<file path="config.mk">
export PLATFORM = asap7
export DESIGN_NAME = if_fetch_unit
export DESIGN_NICKNAME = d
export VERILOG_FILES = /design/src/rtl/if_fetch_unit.sv
export SDC_FILE = /design/constraint.sdc
export NUM_CORES = 1
export LEC_CHECK = 0
export BUFFER_PORTS_ARGS = -buffer_cell BUFx2_ASAP7_75t_R
export CORE_UTILIZATION = 58
export CORNER = BC
export CTS_BUF_LIST = BUFx2_ASAP7_75t_R
export CTS_CLUSTER_DIAMETER = 5
export CTS_CLUSTER_SIZE = 8
export DETAILED_ROUTE_END_ITERATION = 7
export GPL_ROUTABILITY_DRIVEN = 0
export PLACE_DENSITY_LB_ADDON = 0.15
export SETUP_SLACK_MARGIN = 2.0
export SKIP_LAST_GASP = 1
export SYNTH_ARGS = -nofsm -noshare
export SYNTH_HDL_FRONTEND = slang
export SYNTH_SLANG_ARGS = --single-unit
</file>
<file path="constraint.sdc">
# times in ps, capacitances in fF
create_clock -name clock -period 470 [get_ports clock]
set_input_delay 94 -clock clock [delete_from_list [all_inputs] [get_ports clock]]
set_output_delay 94 -clock clock [all_outputs]
set_load 5 [all_outputs]
</file>
<file path="src/rtl/if_fetch_unit.sv">
// Instruction fetch requester: owns the PC, drives a 1-cycle-latency memory port and delivers
// {pc, instr, valid} through a 1-entry skid buffer with redirect kill and end-of-memory fault.
module if_fetch_unit #(
  parameter logic [31:0] RESET_PC  = 32'h0000_0000,
  parameter int unsigned MEM_BYTES = 128
) (
  input  logic        clock,
  input  logic        reset,
  output logic [31:0] imem_address,
  input  logic [31:0] imem_read_instr,
  input  logic        stall,
  input  logic        redirect_valid,
  input  logic [31:0] redirect_target,
  output logic        if_valid,
  output logic [31:0] if_pc,
  output logic [31:0] if_instr,
  output logic        misaligned,
  output logic        fetch_fault
);

  localparam logic [31:0] LastPc = 32'(MEM_BYTES - 4);

  logic [31:0] r_fetch_pc, w_fetch_pc;
  logic        r_pend_valid, w_pend_valid;
  logic [31:0] r_pend_pc, w_pend_pc;
  logic        r_skid_valid, w_skid_valid;
  logic [31:0] r_skid_pc, w_skid_pc;
  logic [31:0] r_skid_instr, w_skid_instr;
  logic        r_if_valid, w_if_valid;
  logic [31:0] r_if_pc, w_if_pc;
  logic [31:0] r_if_instr, w_if_instr;
  logic        r_misaligned, w_misaligned;
  logic        r_fetch_fault, w_fetch_fault;

  logic w_issue_ok;
  logic w_in_range;
  logic w_issue;

  // Issue is gated by a full skid, which guarantees at most one response in flight.
  assign w_issue_ok = !redirect_valid && !stall && !r_skid_valid && !r_fetch_fault;
  assign w_in_range = (r_fetch_pc <= LastPc);
  assign w_issue    = w_issue_ok && w_in_range;

  always_comb begin
    w_fetch_pc    = r_fetch_pc;
    w_pend_valid  = w_issue;
    w_pend_pc     = r_pend_pc;
    w_skid_valid  = r_skid_valid;
    w_skid_pc     = r_skid_pc;
    w_skid_instr  = r_skid_instr;
    w_if_valid    = r_if_valid;
    w_if_pc       = r_if_pc;
    w_if_instr    = r_if_instr;
    w_misaligned  = 1'b0;
    w_fetch_fault = r_fetch_fault;

    if (w_issue) begin
      w_pend_pc  = r_fetch_pc;
      w_fetch_pc = r_fetch_pc + 32'd4;
    end
    if (w_issue_ok && !w_in_range) begin
      w_fetch_fault = 1'b1;
    end

    if (redirect_valid) begin
      w_if_valid    = 1'b0;
      w_skid_valid  = 1'b0;
      w_pend_valid  = 1'b0;
      w_fetch_pc    = {redirect_target[31:2], 2'b00};
      w_fetch_fault = 1'b0;
      w_misaligned  = |redirect_target[1:0];
    end else if (!r_if_valid || !stall) begin
      if (r_skid_valid) begin
        w_if_valid   = 1'b1;
        w_if_pc      = r_skid_pc;
        w_if_instr   = r_skid_instr;
        w_skid_valid = 1'b0;
      end else if (r_pend_valid) begin
        w_if_valid = 1'b1;
        w_if_pc    = r_pend_pc;
        w_if_instr = imem_read_instr;
      end else begin
        w_if_valid = 1'b0;
      end
    end else if (r_pend_valid) begin
      w_skid_valid = 1'b1;
      w_skid_pc    = r_pend_pc;
      w_skid_instr = imem_read_instr;
    end
  end

  always_ff @(posedge clock or posedge reset) begin
    if (reset) begin
      r_fetch_pc    <= RESET_PC;
      r_pend_valid  <= 1'b0;
      r_pend_pc     <= 32'd0;
      r_skid_valid  <= 1'b0;
      r_skid_pc     <= 32'd0;
      r_skid_instr  <= 32'd0;
      r_if_valid    <= 1'b0;
      r_if_pc       <= 32'd0;
      r_if_instr    <= 32'd0;
      r_misaligned  <= 1'b0;
      r_fetch_fault <= 1'b0;
    end else begin
      r_fetch_pc    <= w_fetch_pc;
      r_pend_valid  <= w_pend_valid;
      r_pend_pc     <= w_pend_pc;
      r_skid_valid  <= w_skid_valid;
      r_skid_pc     <= w_skid_pc;
      r_skid_instr  <= w_skid_instr;
      r_if_valid    <= w_if_valid;
      r_if_pc       <= w_if_pc;
      r_if_instr    <= w_if_instr;
      r_misaligned  <= w_misaligned;
      r_fetch_fault <= w_fetch_fault;
    end
  end

  assign imem_address = r_fetch_pc;
  assign if_valid     = r_if_valid;
  assign if_pc        = r_if_pc;
  assign if_instr     = r_if_instr;
  assign misaligned   = r_misaligned;
  assign fetch_fault  = r_fetch_fault;

endmodule

</file>
# Word level (Yosys, flattened, before mapping)
# Cells that the tools add are included.
# totals
ff_bits,197
# op_classes
n_addsub,1
n_lt_le_gt_ge,1
mux,17
n_bitwise,2
n_reduce_logical,20
# op_table
operator,count
$mux W32,6
$add A32 B3 Y32 const B,1
$le A32 B7 Y1 const B,1
$mux W1,11
$reduce_bool A2 Y1,4
$logic_not A1 Y1,6
$reduce_and A3 Y1,2
$logic_and A1 B1 Y1,5
$reduce_bool A3 Y1,1
$not A1 Y1,2
$reduce_or A2 Y1,1
$logic_or A1 B1 Y1,1

# Depth between registers and ports, before layout
# Gate-level depths: netlist (run 1).
# depth
word_depth,7
mapped_depth,7
depth_no_buf,5

# Least setup slack after synthesis (run 1)
# OpenSTA, ideal clock, no wires.
# synth_timing
path_kind,input to register
from,in redirect_valid
to,reg r_fetch_pc[4] (netlist: imem_address[4])
t_arrival_ps,209.7
required_time_ps,455.3
setup_slack_ps,245.6
path_stages,6
cell_sequence,BUFx6f INVx2 AND4x2 AND5x2 AO32x1 AO21x2
# synth_between
elab_chain_len,6
# synth_lines
element,line,source
start: declaration,12,"input logic redirect_valid,"
$logic_not A1 Y1,40,assign w_issue_ok = !redirect_valid && !stall && !r_skid_valid && !r_fetch_fault;
$logic_and A1 B1 Y1 (3 in series),40,
$logic_and A1 B1 Y1,42,assign w_issue = w_issue_ok && w_in_range;
named net w_issue,37,logic w_issue;
$reduce_bool A2 Y1 (no source line),-,
end signal: assignment,106,r_fetch_pc <= w_fetch_pc;
end: declaration,23,"logic [31:0] r_fetch_pc, w_fetch_pc;"
# The timed path passes the listed nets, and every way through them passes these cells.
# A chain may end at the register's enable or synchronous reset.

# Worst setup path in the final report (run 1)
# layout_timing
from,reg r_skid_valid
to,reg r_if_instr[7] (netlist: if_instr[7])
# layout_between
elab_chain_len,2
# layout_lines
element,line,source
start: declaration,26,"logic r_skid_valid, w_skid_valid;"
start signal: assignment,109,r_skid_valid <= w_skid_valid;
$reduce_bool A2 Y1 (no source line),-,
$reduce_and A3 Y1 (no source line),-,
end signal: assignment,114,r_if_instr <= w_if_instr;
end: declaration,31,"logic [31:0] r_if_instr, w_if_instr;"
# Parallel ways exist; a longest one is shown, timed or not.

==> flow_summary.toml, run 1 <==
[status]
outcome = "completed"

[timing]
min_period_over_period_pct = 62.4
setup_viol = 0
tightestPinTransition_ps = 266
fin_ws_ps = 177
finalCriticalPeriod_ps = 293
rsz0062_at_grt = "false"
final_hold_viol_count = 0
maxSlewViolCount = 0
fmax_ghz = 3.41
fin_setup_tns_ps = 0
slew_headroom_pct = 16.9
clock_skew_ps = 7.28

[power]
comb_power_share_pct = 11.7
switching_share_pct = 36.0
p_int_mw = 0.537
p_leak_nw = 75.3
p_sw_mw = 0.302
p_clk_share_pct = 36.3
vdd_ir_drop_max_mv = 2.28
power_density_mw_per_mm2 = 5700
pwr-share-seq_pct = 51.9

[clocking]
cts_sinks = 189
cts_tree = "built"
clock_path_buffers = 2
postCtsSetupBuffers = 0
path_clk_slew_ps = 40
cts_buffers = 17
clk_latency_ps = 65
cts_max_level = 4
cts-resized-gates = 0
cts_root_buf = "BUFx2"
hold_buffers = 0

[synth]
yosysMostFrequentCell = "DFFASRHQNx1"
yosysWarnings = 1
synth_top_area_share_pct = 57.9
syn_avg_cell_area_um2 = 0.152
ys.flop_type = "DFFASRHQNx1"
synthArstFlopShare_pct = 100
synthCells = 813
synthTopCellsByArea = "DFFASRHQNx1 (58%), NAND2x1 (9.3%), AO21x1 (6.6%), OA211x2 (5.8%), OA21x2 (5.5%)"
yosysTopAreaCell = "DFFASRHQNx1"
synth_seq_cells = 189
ys_top_cells_by_count = "DFFASRHQNx1 (189), NAND2x1 (131), INVx1 (128)"
yosysSeqAreaShare_pct = 57.9
synth_cell_types = 27
synth_area_um2 = 124

[placed_design]
dp_slack_ps = 129
placed_cell_area_um2 = 144
dpl.cell_count = 1227
port_buffers = 162
dp_hpwl_mm = 1.53

[floorplan]
fp.dieH_um = 16.6
start_util_pct = 59.5
core_um2 = 208
die-width_um = 16.6
ios = 167
fp-row-count = 53
die-area_um2 = 276

[cells_and_area]
drive_above_1_share_pct = 32.7
stdcell_count = 1259
syn_to_final_growth_pct = 19.0
antenna_cells = 0
post-route-util_pct = 70.8
design_area_um2 = 147
final_nets = 1208

[route]
dr_wl_m4_um = 297
wl_m2_um = 791
wl_per_cell_um = 1.76
viasPerCell = 6.54
drc_errors = 0
drtPass1Iterations = 4
drt-total-wl_mm = 2.22
drt-initial-drc-count = 257
wl_m3_mm = 1.05
vias = 8229
ant_nets = 0

[critical_path]
start_kind = "flip-flop"
reg2reg_depth = 5
crit_type = "flip-flop to flip-flop"
reg2reg_from = "r_skid_valid"
arrival_ps = 342
rrSetupSlack_ps = 177
critPathRequiredTime_ps = 519
endpoint_kind = "flip-flop"
crit_path_max_fanout = 83
reg2reg_to = "if_instr[7]"

[worst_hold_path]
hold_class = "primary input to async pin"

[grt]
grt_pass1_vias = 7539
track_usage_pct = 9.84
grt_overflow = 0
grt_pass1_wl_mm = 3.60
grt_max_degree = 84

[flow_run]
drv_cap = 0
## power by group through the flow
stage                     Sequential [mW]  Combinational, mW  Clock [mW]
after floorplan                     0.454             0.0687           0
after global placement              0.449             0.0977           0
after detailed placement            0.449             0.0980           0
after CTS                           0.436             0.0982       0.308
after global routing                0.437              0.104       0.325
final                               0.436             0.0984       0.305
## worst max-delay path by stage
stage	start	to	slack [ps]	cells after the start
after floorplan	reset	fetch_fault	19	1
after global placement	redirect_valid	imem_address[5]	131	7
after detailed placement	redirect_valid	imem_address[4]	129	7
after CTS	redirect_valid	imem_address[4]	195	7
after global routing	redirect_valid	imem_address[4]	186	7
final	r_skid_valid	if_instr[7]	177	5
## per-layer routing
layer	share of wire (%)	GRT usage (%)	up-vias
M7	0	0	-
M4	13	4.43	90
M1	-	-	3055
M5	3.3	2.65	0
M6	0	0	0
M2	36	22.9	4523
M3	47	18.8	561
## critical path: stages (launching register included)
cell and delay (ps):
DFFASRHQNx1 59, INVx3 41, BUFx6f 54, NAND2x1 19
OA211x2 21, AO21x1 12
## cells in the final DEF, fill, tap and decap left out, types with 5 or more instances in the layout
cell type and count:
NOR2x1 22, BUFx3 6, OA211x2 62, INVx1 126, OA21x2 67, INVx5 5, AND4x1 7, BUFx2 180
TIEHIx1 189, AO21x1 94, AND2x2 33, NAND2x1 131, DFFASRHQNx1 189
## area by class of cell
cell class / count / area, um^2
flip-flops and latches: 189 / 71.6
clock inverters: 14 / 1.98
well taps: 106 / 3.09
repair buffers: 171 / 12.8
inverters: 130 / 5.77
multi-input cells: 438 / 42.1
fillers: 1139 / 60.7
clock buffers: 18 / 1.31
tie cells: 193 / 8.44
## metrics by stage
stage                     hold WS [ps]  power, mW
final                             34.1      0.839
after floorplan                   38.2      0.523
after global placement            41.4      0.547
after detailed placement          42.1      0.547
after global routing              29.0      0.865
after CTS                         34.4      0.842
## flip-flops by register name, summed over array words and instances, names as in the netlist, 30 cells and up
register,cells
r_pend_pc,30
if_pc,30
r_skid_instr,32
imem_address,30
r_skid_pc,30
if_instr,32
## cell families after synthesis
| family | synth area share (%) |
|---|---|
| AND/OR/NAND/NOR | 14.9 |
| buffers and inverters | 7.97 |
| XOR/XNOR | 0.271 |
| flip-flops | 57.9 |
| other | 0.0707 |
| AO/OA/AOI/OAI | 18.9 |
Power figures use the tool's default switching activity.
==> inputs of run 2 (changes only) <==
--- a/config.mk
+++ b/config.mk
@@ -5,8 +5,9 @@
 export SDC_FILE = /design/constraint.sdc
 export NUM_CORES = 1
 export LEC_CHECK = 0
+export ABC_AREA = 1
 export BUFFER_PORTS_ARGS = -buffer_cell BUFx2_ASAP7_75t_R
-export CORE_UTILIZATION = 58
+export CORE_UTILIZATION = 59
 export CORNER = BC
 export CTS_BUF_LIST = BUFx2_ASAP7_75t_R
 export CTS_CLUSTER_DIAMETER = 5
==> constraint.sdc (replaced) <==
# times in ps, capacitances in fF
create_clock -name clock -period 294 [get_ports clock]
set_input_delay 58.8 -clock clock [delete_from_list [all_inputs] [get_ports clock]]
set_output_delay 58.8 -clock clock [all_outputs]
set_load 5 [all_outputs]
==> flow_summary.toml, run 2 <==
[route]
vias = 8336
drt-total-wl_mm = 2.19
ant_nets = 0
dr_wl_m4_um = 259
drc_errors = 0
drtPass1Iterations = 4
wl_m3_mm = 1.04
viasPerCell = 6.26
drt-initial-drc-count = 124
wl_per_cell_um = 1.64
wl_m2_um = 813

[synth]
synth_seq_cells = 189
yosysWarnings = 1
yosysMostFrequentCell = "DFFASRHQNx1"
synth_area_um2 = 134
synthCells = 850
syn_avg_cell_area_um2 = 0.157
synthArstFlopShare_pct = 100
yosysTopAreaCell = "DFFASRHQNx1"
synthTopCellsByArea = "DFFASRHQNx1 (54%), AOI211x1 (8.0%), NAND2x1 (7.7%), AOI21x1 (5.4%), OA21x2 (4.9%)"
synth_cell_types = 30
synth_top_area_share_pct = 53.5
ys_top_cells_by_count = "DFFASRHQNx1 (189), INVx1 (127), NAND2x1 (118)"
ys.flop_type = "DFFASRHQNx1"
yosysSeqAreaShare_pct = 53.5

[clocking]
cts_root_buf = "BUFx2"
cts_max_level = 4
cts_buffers = 17
clk_latency_ps = 65
path_clk_slew_ps = 38
postCtsSetupBuffers = 0
clock_path_buffers = 2
cts_tree = "built"
cts-resized-gates = 0
cts_sinks = 189

[cells_and_area]
final_nets = 1277
post-route-util_pct = 71.8
design_area_um2 = 160
multi_input_comb_area_um2 = 51.4
antenna_cells = 0
layout_commonest_cell = "BUFx2"
syn_to_final_growth_pct = 19.6
final_cell_mix = "BUFx2 (207), DFFASRHQNx1 (189), TIEHIx1 (189)"
fill_cells = 1180
regArea_um2 = 71.6
drive_above_1_share_pct = 29.0

[timing]
finalCriticalPeriod_ps = 250
min_period_over_period_pct = 84.9
final_hold_viol_count = 0
clock_skew_ps = 7.71
maxSlewViolCount = 0
slew_headroom_pct = 23.7
fmax_ghz = 4.01
fin_setup_tns_ps = 0
setup_viol = 0
rsz0062_at_grt = "false"
tightestPinTransition_ps = 244

[power]
p_leak_nw = 68.8
power_density_mw_per_mm2 = 10100
vdd_ir_drop_max_mv = 3.17

[status]
outcome = "completed"

[critical_path]
slowest_delay_ps = 60
slowest_stage = "DFFASRHQNx1"
reg2reg_depth = 3
critPathBufInv = 1
arrival_ps = 298
critPathRequiredTime_ps = 343
reg2reg_to = "if_instr[28]"
path_delay_family = "compound AO/OA/AOI/OAI gates"
start_kind = "flip-flop"
reg2reg_from = "r_skid_valid"
crit_path_max_fanout = 125
crit_chain = "BUFx24 > AOI211x1 > AOI21x1"
endpoint_kind = "flip-flop"
rrSetupSlack_ps = 44
crit_type = "flip-flop to flip-flop"

[grt]
track_usage_pct = 9.58
grt_overflow = 0
grt_pass1_vias = 7861
grt_pass1_wl_mm = 3.66
grt_max_degree = 126

[placed_design]
placed_cell_area_um2 = 155
dp_hpwl_mm = 1.56
port_buffers = 162

[floorplan]
ios = 167
die-width_um = 17.1
start_util_pct = 60.0
die-area_um2 = 291
fp.dieH_um = 17.1
fp-row-count = 55
core_um2 = 223

[flow_run]
drv_cap = 0

[worst_hold_path]
hold_class = "primary input to async pin"
## run 2: cell count changes in the layout (fill, tap and decap cells not counted), moves of 7 or more
cell,before,now
AND4x1,7,0
OAI21x1,0,30
OA211x2,62,0
NOR2x1,22,71
NAND2x1,131,118
AOI21x1,2,62
AO21x1,94,8
BUFx2,180,207
AOI211x1,0,61
## run 2: how the worst max path moves through the flow
| stage | depth (start not counted) | from | end |
|---|---|---|---|
| global route | 2 | imem_address[2] | imem_address[2] |
| finish | 3 | r_skid_valid | if_instr[28] |
| detailed placement | 5 | redirect_valid | r_skid_instr[28] |
| global placement | 6 | stall | r_skid_instr[2] |
| CTS | 2 | imem_address[2] | imem_address[2] |
| floorplan | 1 | reset | fetch_fault |
## run 2: kinds of logic after synthesis
group           after synthesis  synth area share [%]
compound gates              227                  21.6
other cells                   2                0.0654
simple gates                237                  16.3
xor+xnor                      4                 0.479
buf+inv                     191                  8.06
flops                       189                  53.5
## run 2: stage by stage
step	setup slack [ps]	instances	hold WS, ps	power (mW)
2_1_floorplan	61.5	1041	38.0	1.07
3_3_place_gp	78.4	1274	39.3	1.14
3_5_place_dp	77.2	1274	39.5	1.15
4_1_cts	59.3	1330	0.957	1.63
5_1_grt	52.0	1332	0.439	1.67
6_report	44.3	1332	6.45	1.62
## run 2: metal layers
metal / share of wire [%] / global-route usage (%)
M4: 12 / 4.36
M2: 37 / 22.7
M7: 0 / 0
M6: 0 / 0
M3: 47 / 17.8
M5: 3.6 / 2.82
## run 2: power breakdown
part           switching, mW  total, mW  internal, mW
logic                  0.179      0.293         0.114
registers             0.0491      0.839         0.790
clock network          0.362      0.489         0.127
total                  0.590       1.62          1.03
## run 2: cell type report
type | count | share of cell area [%]
Timing Repair Buffer | 208 | 10.1
Multi-Input combinational cell | 468 | 32.1
Clock buffer | 19 | 0.865
Clock inverter | 13 | 1.19
Tie cell | 193 | 5.27
Inverter | 132 | 3.69
Tap cell | 110 | 2.00
Sequential cell | 189 | 44.8
## run 2: what timing repair did
item,in CTS,in global routing
setup endpoints to repair,0,0
endpoints found under the hold margin,24,1
hold buffers,24,2
